==> src/rtl/cdc_tx_arbiter.sv <==
// Round-robin arbiter that shares one full-handshake CDC transmitter among NUM_REQ producers.
// Define CDC_ARB_FIXED_PRIO_EN to use fixed priority (lowest index wins) instead of round robin.
module cdc_tx_arbiter #(
    parameter int DATA_WIDTH = 32,
    parameter int NUM_REQ    = 4,
    parameter int ID_WIDTH   = 2
) (
    input  logic                          tclock,
    input  logic                          reset,
    input  logic [NUM_REQ-1:0]            req_valid,
    input  logic [NUM_REQ*DATA_WIDTH-1:0] req_data,
    output logic [NUM_REQ-1:0]            req_ready,
    output logic [DATA_WIDTH-1:0]         xfer_data,
    output logic                          xfer_req,
    input  logic                          xfer_ready,
    output logic [ID_WIDTH-1:0]           grant_id,
    output logic                          busy,
    output logic [15:0]                   xfer_count
);

    typedef enum logic {
        S_IDLE,
        S_OFFER
    } state_t;

    state_t                state_q, state_d;
    logic [DATA_WIDTH-1:0] xfer_data_q, xfer_data_d;
    logic [ID_WIDTH-1:0]   grant_id_q, grant_id_d;
    logic [15:0]           xfer_count_q, xfer_count_d;
`ifndef CDC_ARB_FIXED_PRIO_EN
    logic [ID_WIDTH-1:0]   rr_ptr_q, rr_ptr_d;
`endif

    logic                  found;
    logic [ID_WIDTH-1:0]   winner;
    logic [DATA_WIDTH-1:0] sel_data;

    // Scan upward from the search base and wrap; the first valid requester wins.
    always_comb begin : search
        int                  base;
        int                  idx;
        logic [ID_WIDTH-1:0] cand;
        found  = 1'b0;
        winner = '0;
        idx    = 0;
        cand   = '0;
`ifdef CDC_ARB_FIXED_PRIO_EN
        base   = 0;
`else
        base   = int'(rr_ptr_q);
`endif
        for (int i = 0; i < NUM_REQ; i++) begin
            idx  = (base + i) % NUM_REQ;
            cand = ID_WIDTH'(idx);
            if (!found && req_valid[cand]) begin
                found  = 1'b1;
                winner = cand;
            end
        end
    end

    always_comb begin : data_mux
        sel_data = '0;
        for (int i = 0; i < NUM_REQ; i++) begin
            if (winner == ID_WIDTH'(i)) begin
                sel_data = req_data[i*DATA_WIDTH +: DATA_WIDTH];
            end
        end
    end

    always_comb begin : next_state
        state_d      = state_q;
        xfer_data_d  = xfer_data_q;
        grant_id_d   = grant_id_q;
        xfer_count_d = xfer_count_q;
`ifndef CDC_ARB_FIXED_PRIO_EN
        rr_ptr_d     = rr_ptr_q;
`endif
        case (state_q)
            S_IDLE: begin
                if (found) begin
                    state_d     = S_OFFER;
                    xfer_data_d = sel_data;
                    grant_id_d  = winner;
`ifndef CDC_ARB_FIXED_PRIO_EN
                    rr_ptr_d    = ID_WIDTH'((int'(winner) + 1) % NUM_REQ);
`endif
                end
            end
            S_OFFER: begin
                if (xfer_ready) begin
                    state_d      = S_IDLE;
                    xfer_count_d = xfer_count_q + 16'd1;
                end
            end
            default: state_d = S_IDLE;
        endcase
    end

    always_ff @(posedge tclock or negedge reset) begin
        if (!reset) begin
            state_q      <= S_IDLE;
            xfer_data_q  <= '0;
            grant_id_q   <= '0;
            xfer_count_q <= '0;
`ifndef CDC_ARB_FIXED_PRIO_EN
            rr_ptr_q     <= '0;
`endif
        end else begin
            state_q      <= state_d;
            xfer_data_q  <= xfer_data_d;
            grant_id_q   <= grant_id_d;
            xfer_count_q <= xfer_count_d;
`ifndef CDC_ARB_FIXED_PRIO_EN
            rr_ptr_q     <= rr_ptr_d;
`endif
        end
    end

    // Ready is gated by reset so no requester sees an accept while the block is held in reset.
    always_comb begin : ready_decode
        req_ready = '0;
        for (int i = 0; i < NUM_REQ; i++) begin
            req_ready[i] = reset && (state_q == S_IDLE) && found && (winner == ID_WIDTH'(i));
        end
    end

    assign xfer_req   = (state_q == S_OFFER);
    assign busy       = (state_q == S_OFFER);
    assign xfer_data  = xfer_data_q;
    assign grant_id   = grant_id_q;
    assign xfer_count = xfer_count_q;

endmodule

==> config.mk <==
export PLATFORM = ihp-sg13g2
export DESIGN_NAME = cdc_tx_arbiter
export DESIGN_NICKNAME = d
export VERILOG_FILES = /design/src/rtl/cdc_tx_arbiter.sv
export SDC_FILE = /design/constraint.sdc
export NUM_CORES = 1
export LEC_CHECK = 0
export BUFFER_PORTS_ARGS = -buffer_cell sg13g2_buf_4
export CORE_MARGIN = 18
export CORE_UTILIZATION = 51
export CTS_CLUSTER_DIAMETER = 80
export DETAILED_ROUTE_END_ITERATION = 16
export GPL_ROUTABILITY_DRIVEN = 0
export PLACE_DENSITY = 0.88
export SLEW_MARGIN = 40
export SYNTH_ARGS = -nofsm -noshare
export SYNTH_HDL_FRONTEND = slang
export SYNTH_SLANG_ARGS = --single-unit
==> constraint.sdc <==
create_clock -name tclock -period 3.45 [get_ports tclock]
set_input_delay 0.5175 -clock tclock [delete_from_list [all_inputs] [get_ports tclock]]
set_output_delay 0.5175 -clock tclock [all_outputs]
set_load 0.01 [all_outputs]
==> impl.org, run 1 <==
** Run status
- Outcome :: completed

** Power and ir drop
- Max rail drop VDD :: approximately 0.006 V
- Power spread over the standard cell area amounts to around 270 nW/µm².
- Summed over all cells, the static leakage comes to 219 nW.

** Synthesis
- In this run, synthesis produced a sequential element count of 53.
- After synthesis, the netlist uses 31 different library cells.
- Syn Area/Cell :: 16.4 µm²
- By instance count, the leading cell after synthesis is sg13g2_a221oi_1.
- The synthesized netlist occupies a cell area of roughly 5800 µm².
- For this run, the leading register cell type out of synthesis is sg13g2_dfrbpq_1.
- Synth area leader :: sg13g2_dfrbpq_1
- The share of the Yosys chip area taken by registers is 0.447.
- Synthesis produced a netlist with a net count of 490.
- After synthesis, the most frequently instantiated cells are sg13g2_a221oi_1, sg13g2_dfrbpq_1, sg13g2_nand2_1, sg13g2_inv_1, sg13g2_and2_1.
- For this run, the number of Yosys warnings is 1.
- Of the post-synthesis cell area, the dominant cell type holds 0.447.
- Counting every instance in the synthesized netlist gives 355.
- By area the synthesized netlist is led by sg13g2_dfrbpq_1, sg13g2_a221oi_1, sg13g2_and2_1, sg13g2_nand2_1, sg13g2_a21oi_1.

** STA
- The number of max-fanout violations in the final report was 0.
- Dividing the final minimum period by the clock period gives 0.643.
- Number of failing setup endpoints in the final timing report :: 0
- Between clock sinks in the finished design, the worst skew comes to 0.00747 ns.
- Adding up every negative setup slack in the final design gives 0 ns.
- Hold Violations, Final :: 0
- Remaining max-slew budget at the tightest pin :: 0.872
- Setup repair after global routing missed its margin :: no
- The max-slew violation count is 0.
- The worst path in the final design needs a cycle of 2.22 ns, including I/O delays and setup.
- Derived from the worst setup path, the maximum achievable clock frequency is between 0.4 and 0.5 GHz.
- Transition time of the tightest slew-check pin :: about 0.32 ns

** Clocking
- The tree built by TritonCTS fans out to 53 sinks.
- Counting the buffers created by CTS gives 9.
- Clock Pin Slew Worst Setup and Hold Paths :: approximately 0.050 ns
- In this run the deepest clock path goes through 2 buffers.
- Hold_buf cts :: 0
- TritonCTS built the clock tree.
- Clock latency on the worst-skew pair, taken at its later pin, is 0.23 ns.
- CTS placed an instance of sg13g2_buf_4 at the clock tree root.
- After clock tree synthesis, the repair step resized 0 gates.
- Buffers added to address setup during post-CTS repair amount to 0.
- H-tree Lvls :: 3

** Floorplanning
- Standard-cell rows :: 27
- For this floorplan the total number of well-tap instances is 0.
- The initial utilization of the core area, before any placement, comes to 0.537.
- Overall die height :: about 140 µm
- Die X-Extent :: approximately 140 µm
- Floorplan Core Area :: 10800 µm²
- The die covers approximately 20000 µm².
- Top Ports :: between 150 and 200

** Worst hold path
- Path category of the worst min-delay check :: flop to flop

** Setup path
- Kind of critical path :: input port to output port
- Slowest stage cell, crit path :: sg13g2_nand3_1
- The worst setup path is launched from an input port.
- Critical path data arrival time :: approximately 1.7 ns
- The cell that appears most often on the critical path is sg13g2_buf_4.
- The largest single stage delay on the critical path is about 0.36 ns.
- STA classifies the critical path endpoint as an output port.
- In this design, the largest share of critical-path delay is due to simple AND/OR/NAND/NOR gates.
- CP max FO :: 8
- STA puts the critical path data required time at roughly 3 ns.
- Count of buffer and inverter cells on the critical path :: 3
- The critical path goes through buf_4 > nor2b_1 > o21ai_1 > nand3_1 > buf_1 > nand2b_1 > nor2_1 > buf_4.

** Global routing
- Entering global routing, the biggest net connects 9 pins.
- The number of global-route vias before repair is roughly 3500.
- The first global-routing pass estimated between 20 and 30 mm of wire.
- Total Routing Usage GR :: 0.115
- For this run the aggregate overflow at the end of global routing stands at 0.
- Initial antenna violation count :: 0

** Placement
- Summing all placed instances gives a cell area of about 8400 µm².
- Count of buffers from port buffering :: 190
- Summed over all nets, the half-perimeter wirelength after detailed placement is ~15 mm.

** Final layout
- Number of antenna repair diodes :: 0
- After filler insertion, the fill cell instance count of the layout stands at 438.
- Area Overhead vs Synth :: 47.6%
- The final layout contains 701 nets.
- In the final layout, the share of cells above drive strength 1 is 0.370.
- After routing the design area is approximately 8600 µm².

** Drt
- Before antenna repair, the detailed router went through 4 iterations.
- The detail route stage leaves a number of antenna-violating nets equal to 0.
- Post-detailed-routing wire length :: 17.6 mm
- Routed via count divided by cell count :: just over 6
- Residual DRC :: 0
- DRC marker count from the first detailed-route iteration :: 336
- The routed layout has ~3500 vias.
- Average wire length per cell after detail routing :: about 31 µm

** Run
- Across the run, the number of max-cap violations was 0.
sequential cells by signal, summed over array words and instances, names as in the netlist:
register and flops:
rr_ptr_q 2, busy 1, xfer_data 32, xfer_count 16, grant_id 2
power breakdown:
group          internal (mW)  switching (mW)
logic                  0.446           0.411
registers               1.11          0.0948
clock network         0.0990           0.134
total                   1.66           0.640
layer usage:
layer | vias up | routed length (µm) | track usage
Metal5 | - | 0 | 0
Metal4 | 0 | 871 | 0.00482
Metal1 | 1744 | - | -
Metal3 | 129 | 7990 | 0.180
Metal2 | 1581 | 8720 | 0.287
area by class of cell:
cell class / count / area, µm² / area share
inverter: 38 / 207 / 0.0241
clock inverter: 3 / 16.3 / 0.00190
sequential: 53 / 2600 / 0.303
multi-input combinational: 231 / 2550 / 0.298
timing repair buffer: 233 / 3070 / 0.358
clock buffer: 9 / 131 / 0.0152
logic make-up after synthesis:
| logic type | count (synthesis) | synth area share |
|---|---|---|
| AOI/OAI and AO/OA | 105 | 0.230 |
| and+or+nand+nor | 109 | 0.167 |
| DFF | 53 | 0.447 |
| xor gates and xnor gates | 17 | 0.0425 |
| buffers and inverters | 71 | 0.113 |
through the flow:
stage                     hold WS, ns  setup slack, ns  utilization  std cells  total power [mW]
after floorplan                 0.286             1.73            -        355              1.66
after global placement          0.275             1.35        0.778        555              2.04
after detailed placement        0.275             1.27        0.778        555              2.07
after CTS                       0.292             1.26        0.792        567              2.30
after global routing            0.307             1.11        0.792        567              2.41
final                           0.290             1.23        0.792        567              2.30
placed cells by master (no fill, tap or decap):
cell type	n
sg13g2_o21ai_1	4
sg13g2_nor2_2	1
sg13g2_nor4_2	1
sg13g2_and4_2	1
sg13g2_buf_4	199
sg13g2_nand4_1	4
sg13g2_xnor2_1	13
sg13g2_and2_1	35
sg13g2_and3_1	1
sg13g2_nand3_1	6
sg13g2_or2_1	1
sg13g2_a21oi_1	29
sg13g2_a21oi_2	4
sg13g2_inv_1	41
sg13g2_xor2_1	4
sg13g2_dfrbpq_1	53
sg13g2_nand2b_1	3
sg13g2_nor2b_1	4
sg13g2_a221oi_1	65
sg13g2_buf_1	43
sg13g2_nand3b_1	1
sg13g2_nor3_1	1
sg13g2_nor3_2	3
sg13g2_a22oi_1	1
sg13g2_nor2_1	5
sg13g2_a21o_2	1
sg13g2_nand2_1	41
sg13g2_and4_1	1
sg13g2_a21o_1	1
worst paths after layout:
| check | from | endpoint | slack [ns] | depth (start not counted) |
|---|---|---|---|---|
| worst max-delay path | req_valid[3] | req_ready[2] | 1.23 | 8 |
| worst min-delay path | xfer_count[15] | xfer_count[15] | 0.29 | 1 |
| worst max register to register | rr_ptr_q[1] | xfer_data[15] | 1.58 | 8 |
| worst min register to register | xfer_count[15] | xfer_count[15] | 0.29 | 1 |
| max in group asynchronous | reset | xfer_count[2] | 1.98 | 5 |
| min in group asynchronous | reset | xfer_count[1] | 0.50 | 1 |
No activity file was read; power rests on OpenSTA's default activity.
==> run 2: changes to the inputs <==
- CORE_UTILIZATION: 51 -> 43
- PLACE_DENSITY: 0.88 -> 0.79
- clock period: 3.45 -> 1.8 ns (I/O delays scaled with it)
==> run 2 against run 1 <==
Sequential power is 92% higher; clock skew decreased by 0.0032 ns; utilization shrank 13 points; register-to-register slack got worse by 1.3 ns; non-clock buffer count rose by 14; combinational power grew 94%; clock power is 97% higher; sequential share of layout area down 0.39 points; cell area is 1.3% higher; setup slack got worse by 1.0 ns; final cell count increased by 2.5%; die area is 14% higher.
==> impl.org, run 2 (synthesis gave the netlist of run 1 again) <==
** Floorplanning
- Measured along the x axis, the die boundary spans 152 µm.
- Standard-cell rows :: 30
- Measured along the y axis, the die boundary spans ~150 µm.
- Initial Utilization :: 0.443
- The region available for standard cell placement spans roughly 13000 µm².
- Die Area :: around 23000 µm²
- Tap cells :: 0
- Top Ports :: about 190

** Setup path
- Together, buffers and inverters on the worst path number 2.
- Across all register-to-register paths, the minimum setup slack is ~0.30 ns.
- The worst setup path is captured at an output port.
- STA puts the critical path data arrival time at between 1 and 1.5 ns.
- Traced cell by cell, the critical path runs through nor2b_1 > o21ai_1 > nand3_1 > buf_1 > nor3_1 > buf_4.
- CP Data Required Time :: ~1.5 ns
- The cell family contributing the most delay on the critical path is simple AND/OR/NAND/NOR gates.
- CP max FO :: 7
- Sort of element at the start of the critical path :: flop
- For this run, the slowest stage of the critical path takes 0.23 ns.
- Kind of critical path :: flop to output port
- The slowest stage of the critical path belongs to the cell sg13g2_dfrbpq_1.

** Clocking
- TritonCTS Sinks :: 53
- No sink is reached through more buffers than the 2 on the longest clock path.
- H-tree Lvls :: 3
- Buffers inserted during clock tree synthesis total 9.
- TritonCTS built the clock tree.
- PostCTS Resize Cnt :: 0
- Hold_buf cts :: 0
- Clock-pin slew was measured on the worst setup and hold paths at 0.05 ns.
- Worst-skew pair later-pin latency :: ~0.23 ns
- In this run the post-CTS setup repair buffer count came out at 0.
- The tree is rooted in a sg13g2_buf_4.

** Final layout
- Number of antenna repair diodes :: 0
- Counting the fill cells in the layout gives 669.
- The register with the most flip-flops in the layout has 32 of them.
- After the last flow step, the layout net total stands at between 700 and 800.
- In the final layout, the share of cells above drive strength 1 is 0.370.
- Leaving out fill and tap cells, the most frequent cell in the layout is sg13g2_buf_4.
- After the flow finishes, the layout carries non-filler instances totaling approximately 580.
- From synthesis to final layout, the design area changed by 49.5%.
- The library cells used most frequently in the layout, excluding fill and tap cells, are sg13g2_buf_4, sg13g2_a221oi_1, sg13g2_dfrbpq_1.

** STA
- Clock period minus final worst setup slack :: 1.60 ns
- In the final timing run, aggregate negative setup slack is 0 ns.
- The worst pin sits at a relative slew slack of 0.890.
- Derived from the worst setup path, the maximum achievable clock frequency is 0.624 GHz.
- For the final database, setup skew stands at between 0.004 and 0.005 ns.
- The max-slew violation count came to 0.
- Worst-case hold slack :: between 0.2 and 0.25 ns
- In the finished design, the share of the clock period the worst path needs comes to 0.890.
- Transition time of the tightest slew-check pin :: about 0.27 ns
- Number of failing setup endpoints in the final timing report :: 0
- The number of max-fanout violations in the final report came to 0.
- Hold Violations, Final :: 0
- Setup repair after global routing left no endpoint under its margin.

** Power and ir drop
- Max rail drop VDD :: roughly 0.0064 V
- The analysis attributes to cell leakage a power of around 350 nW.
- Power per standard cell area :: roughly 500 nW/µm²

** Drt
- The routed layout has roughly 3500 vias.
- Average wire length per cell after detail routing :: approximately 30 µm
- Uppermost routed layer :: Metal4
- The routed design uses approximately 690 µm of Metal4 wire.
- The first TritonRoute pass finished after 4 iterations.
- In this run, the number of DRC markers left after iteration 0 of detailed routing was ~260.
- The detail route stage leaves a number of antenna-violating nets equal to 0.
- Routed via count divided by cell count :: between 5 and 6
- Routed length on Metal3 :: 7.97 mm
- Sum of routed wire segments on Metal2 :: 8.65 mm
- For this block, the routed nets add up to 17.3 mm of wire.
- Residual DRC :: 0

** Placement
- In this run, placement finished with an instance count of 569.
- Port buffering added 190 buffers.
- Detailed placement ended at an HPWL of about 15 mm.

** Run status
- The flow ran to the end, and the final reports show no timing, DRC or antenna violations.

** Global routing
- Initial antenna violation count :: 0
- Vias in the first global route :: 3577
- Global routing finished with a remaining overflow of 0.
- Entering global routing, the biggest net connects 9 pins.
- Total Routing Usage GR :: 0.100
- Global-route wire length before repair :: roughly 26 mm

** Worst hold path
- The tightest min-delay check is of the input port to flop type.

** Run
- Maxcap violations :: 0
[run 2: cell types whose count changed in the layout (fill, tap and decap cells not counted), sizes merged]
cell,change
buf,+14
[run 2: worst min-delay path, stage by stage]
cell and delay (ns):
sg13g2_buf_4 0.06, sg13g2_nand2_1 0.03, sg13g2_a221oi_1 0.05
[run 2: final timing paths]
path	from	to	cells past startpoint
max in group asynchronous	reset	xfer_data[30]	3
worst min register to register	xfer_count[15]	xfer_count[15]	1
worst max-delay path	rr_ptr_q[1]	req_ready[3]	6
worst max register to register	rr_ptr_q[1]	xfer_data[20]	8
min in group asynchronous	reset	xfer_data[8]	1
worst min-delay path	req_data[68]	xfer_data[4]	3
[run 2: where the power goes]
part | internal, mW | switching [mW]
Sequential | 2.13 | 0.186
Clock | 0.190 | 0.270
Combinational | 0.883 | 0.779
Total | 3.21 | 1.23
[run 2: final cells by class]
cell class	count	area, µm²	share of cell area
clock inverters	3	16.3	0.00188
repair buffers	247	3180	0.366
inverters	38	207	0.0238
multi-input cells	231	2550	0.294
clock buffers	9	131	0.0150
flip-flops and latches	53	2600	0.299
[run 2: stage by stage]
step / util / total power [mW] / instance area [µm²] / worst slack, ns
floorplan: - / 3.18 / 5810 / 0.573
global placement: 0.651 / 3.96 / 8540 / 0.348
detailed placement: 0.651 / 4.01 / 8540 / 0.236
CTS: 0.662 / 4.47 / 8690 / 0.186
global route: 0.662 / 4.70 / 8690 / 0.00720
finish: 0.662 / 4.44 / 8690 / 0.198
[run 2: metal layers]
layer / vias to the layer above / track usage
Metal5: - / 0
Metal4: 0 / 0.000394
Metal3: 129 / 0.161
Metal2: 1581 / 0.249
Metal1: 1769 / -
==> run 3: changes to the inputs <==
- CORE_MARGIN: 18 -> unset
- CORE_UTILIZATION: 43 -> 47
- CTS_CLUSTER_DIAMETER: 80 -> 30
- PLACE_DENSITY: 0.79 -> 0.82
- clock period: 1.8 -> 1.55 ns (I/O delays scaled with it)
==> run 3 against run 2 <==
Clock-buffer cell count unchanged; critical path depth decreased by 1; largest cell class unchanged; global-route usage increased by 0.91 points; flip-flop and latch count unchanged; cell area increased by 1.1%; clock power increased by 13%; via count increased by 1.6%; register-to-register slack got worse by 0.17 ns; wire length decreased by 0.64%; die area decreased by 7.8%; combinational power increased by 20%; sequential share of layout area decreased by 0.32 points.
==> impl.org, run 3 (synthesis gave the netlist of run 1 again) <==
** STA
- Setup violations remaining at the end of the flow were counted as 0.
- Period utilisation layout :: 0.950
- Max-fanout violation count :: 0
- The max-slew violation count was 0.
- Setup repair after global routing left no endpoint under its margin.
- The final hold violation count is 0.
- Transition time of the tightest slew-check pin :: roughly 0.26 ns
- Remaining max-slew budget at the tightest pin :: 0.896
- Clock period minus final worst setup slack :: around 1.5 ns
- For this run, the top clock speed supported by timing is slightly below 0.7 GHz.
- Summed over all failing endpoints, the final setup total negative slack is 0 ns.
- Setup Skew :: 0.00631 ns

** Run
- The tool flagged a number of max-cap violations equal to 0.

** Setup path
- Measured in cells, the most critical reg-to-reg path has a length of 7.
- CP Data Required Time :: 1.32 ns
- Launch point of the worst reg-to-reg path :: rr_ptr_q[1]
- For flop-to-flop paths, the worst setup slack is approximately 0.13 ns.
- In this design, the stage delay of the slowest critical-path cell is approximately 0.23 ns.
- Critical path data arrival time :: between 1 and 1.5 ns
- Cell count along the critical path :: 5
- In this run the worst path has a maximum fanout of 7.
- STA classifies the critical path endpoint as an output port.
- The worst register-to-register path ends at xfer_data[29].
- Sort of element at the start of the critical path :: flop
- Among all stages on the critical path, the largest delay is contributed by sg13g2_dfrbpq_1.
- Crit path from :: rr_ptr_q[1]
- Following the worst setup path forward leads to its endpoint at req_ready[3].
- The signal on the critical path passes through nor2b_1 > o21ai_1 > nand3_1 > nor3_1 > buf_4.
- Count of buffer and inverter cells on the critical path :: 1
- Kind of critical path :: flop to output port
- Crit path max-delay family :: simple AND/OR/NAND/NOR gates

** Drt
- For this run, design rule violations remaining after detail routing come to 0.
- The detailed router put a total of about 8.6 mm of wire on Metal2.
- The detailed router finished its first iteration with 228 violations.
- The detailed router placed between 3000 and 4000 vias in this run.
- Routed length on Metal4 :: roughly 530 µm
- Average wire length per cell after detail routing :: between 20 and 30 µm
- Detailed routing placed a total of ~8 mm of wire on Metal3.
- The routed design has roughly 17 mm of wire.
- Dividing the detail-routed via count by the number of cells gives between 6 and 7.
- The detail route stage leaves a number of antenna-violating nets equal to 0.
- Drt first pass iters :: 5

** Global routing
- Overflow left after global routing :: 0
- In the global route stage, Metal2 resource usage came out at 0.267.
- The first global-routing pass estimated 26.2 mm of wire.
- Vias in the first global route :: 3707
- The number of antenna violations at the first check in global routing came to 0.
- In the global route stage, Metal3 resource usage came out at 0.178.
- Maximum number of pins on one net before global-route repair :: 9
- Grt Metal4 use :: 0.00216
- In the global route stage, overall resource usage came out at 0.109.
- Layer carrying the most global-route usage :: Metal2

** Clocking
- Worst-skew pair later-pin latency :: 0.24 ns
- The tree is rooted in a sg13g2_buf_4.
- Buffers inserted to repair hold after CTS numbered 0.
- Total CTS buffers :: 9
- TritonCTS Sinks :: 53
- H-tree Lvls :: 3
- Clock-pin slew was measured on the worst setup and hold paths at around 0.05 ns.
- CTS Buffer Depth :: 2
- CTS tree :: done

** Floorplanning
- Top Ports :: 191
- The floorplan has 29 rows.
- In this run the vertical extent of the chip is 146 µm.
- Initial Utilization :: 0.478
- Die Area :: around 21000 µm²
- The flow inserted 0 tap cells.
- The core region is roughly 12000 µm².
- Measured along the x axis, the die boundary spans approximately 150 µm.

** Power and ir drop
- VDD sags by at most ~0.012 V.
- Leak Pwr :: between 200 and 300 nW
- Pwr Total :: between 5 and 6 mW
- Power per standard cell area :: a little under 600 nW/µm²

** Placement
- Final HPWL DP :: between 10 and 15 mm
- Input and output buffers added on the ports amount to 190.

** Final layout
- Most common cell after layout, fill and taps aside :: sg13g2_buf_4
- The repair_antennas step left the layout with diodes totalling 0.
- Max FFs per register :: 32
- The area growth from synthesis to layout is 51.1%.
- In the final layout, the share of cells above drive strength 1 is 0.383.
- The net count of the finished layout is 722.
- Layout fillers :: 519
- Core Util, Final :: 0.722
- The top cell types in the final layout, fill and taps aside, are sg13g2_buf_4, sg13g2_a221oi_1, sg13g2_dfrbpq_1.

** Run status
- The run finished with clean final reports.

** Worst hold path
- The worst hold path belongs to the class input port to flop.
==> run 3: per-stage QoR <==
step / cells / hold WS (ns) / instance area (µm²) / worst slack (ns)
final: 588 / 0.164 / 8780 / 0.0780
after global routing: 588 / 0.136 / 8780 / 0.00148
after CTS: 586 / 0.150 / 8760 / 0.0222
after detailed placement: 574 / 0.287 / 8610 / 0.109
after global placement: 574 / 0.277 / 8610 / 0.135
after floorplan: 355 / 0.286 / 5810 / 0.380
==> run 3: worst min-delay path by stage <==
stage	from	cells after the start	slack (ns)	end
after floorplan	xfer_count[15]	1	0.29	xfer_count[15]
after detailed placement	grant_id[0]	2	0.29	grant_id[0]
after CTS	req_data[68]	3	0.15	xfer_data[4]
final	req_data[90]	3	0.16	xfer_data[26]
after global placement	xfer_count[15]	1	0.28	xfer_count[15]
after global routing	req_data[90]	3	0.14	xfer_data[26]
==> run 3: power by group <==
part	internal, mW	switching [mW]	total (mW)
Clock	0.220	0.302	0.522
Combinational	1.07	0.923	1.99
Sequential	2.48	0.227	2.70
==> run 3: cell type report <==
| cell class | instances | area, µm² | area share |
|---|---|---|---|
| timing repair buffer | 254 | 3270 | 0.373 |
| sequential | 53 | 2600 | 0.296 |
| multi-input combinational | 231 | 2560 | 0.291 |
| inverter | 38 | 207 | 0.0236 |
| clock buffer | 9 | 131 | 0.0149 |
| clock inverter | 3 | 16.3 | 0.00186 |
==> run 3: worst reg2reg max path, stage delays in order (launching register included) <==
cell and delay (ns):
sg13g2_dfrbpq_1 0.23, sg13g2_nor2b_1 0.10, sg13g2_o21ai_1 0.18, sg13g2_and3_2 0.22, sg13g2_buf_1 0.14, sg13g2_buf_2 0.16, sg13g2_a21oi_1 0.09, sg13g2_a221oi_1 0.16
==> run 3: per-layer routing <==
metal   vias up  share of wire
Metal5        -        0.00029
Metal4        2          0.031
Metal3      113           0.47
Metal2     1634           0.50
Metal1     1785              -
==> run 3: repair_timing <==
| item | in CTS | in global routing |
|---|---|---|
| hold endpoints to repair | 0 | 0 |
| setup buffers | 0 | 2 |
| endpoints found under the setup margin | 0 | 4 |
| resized for setup | 0 | 2 |
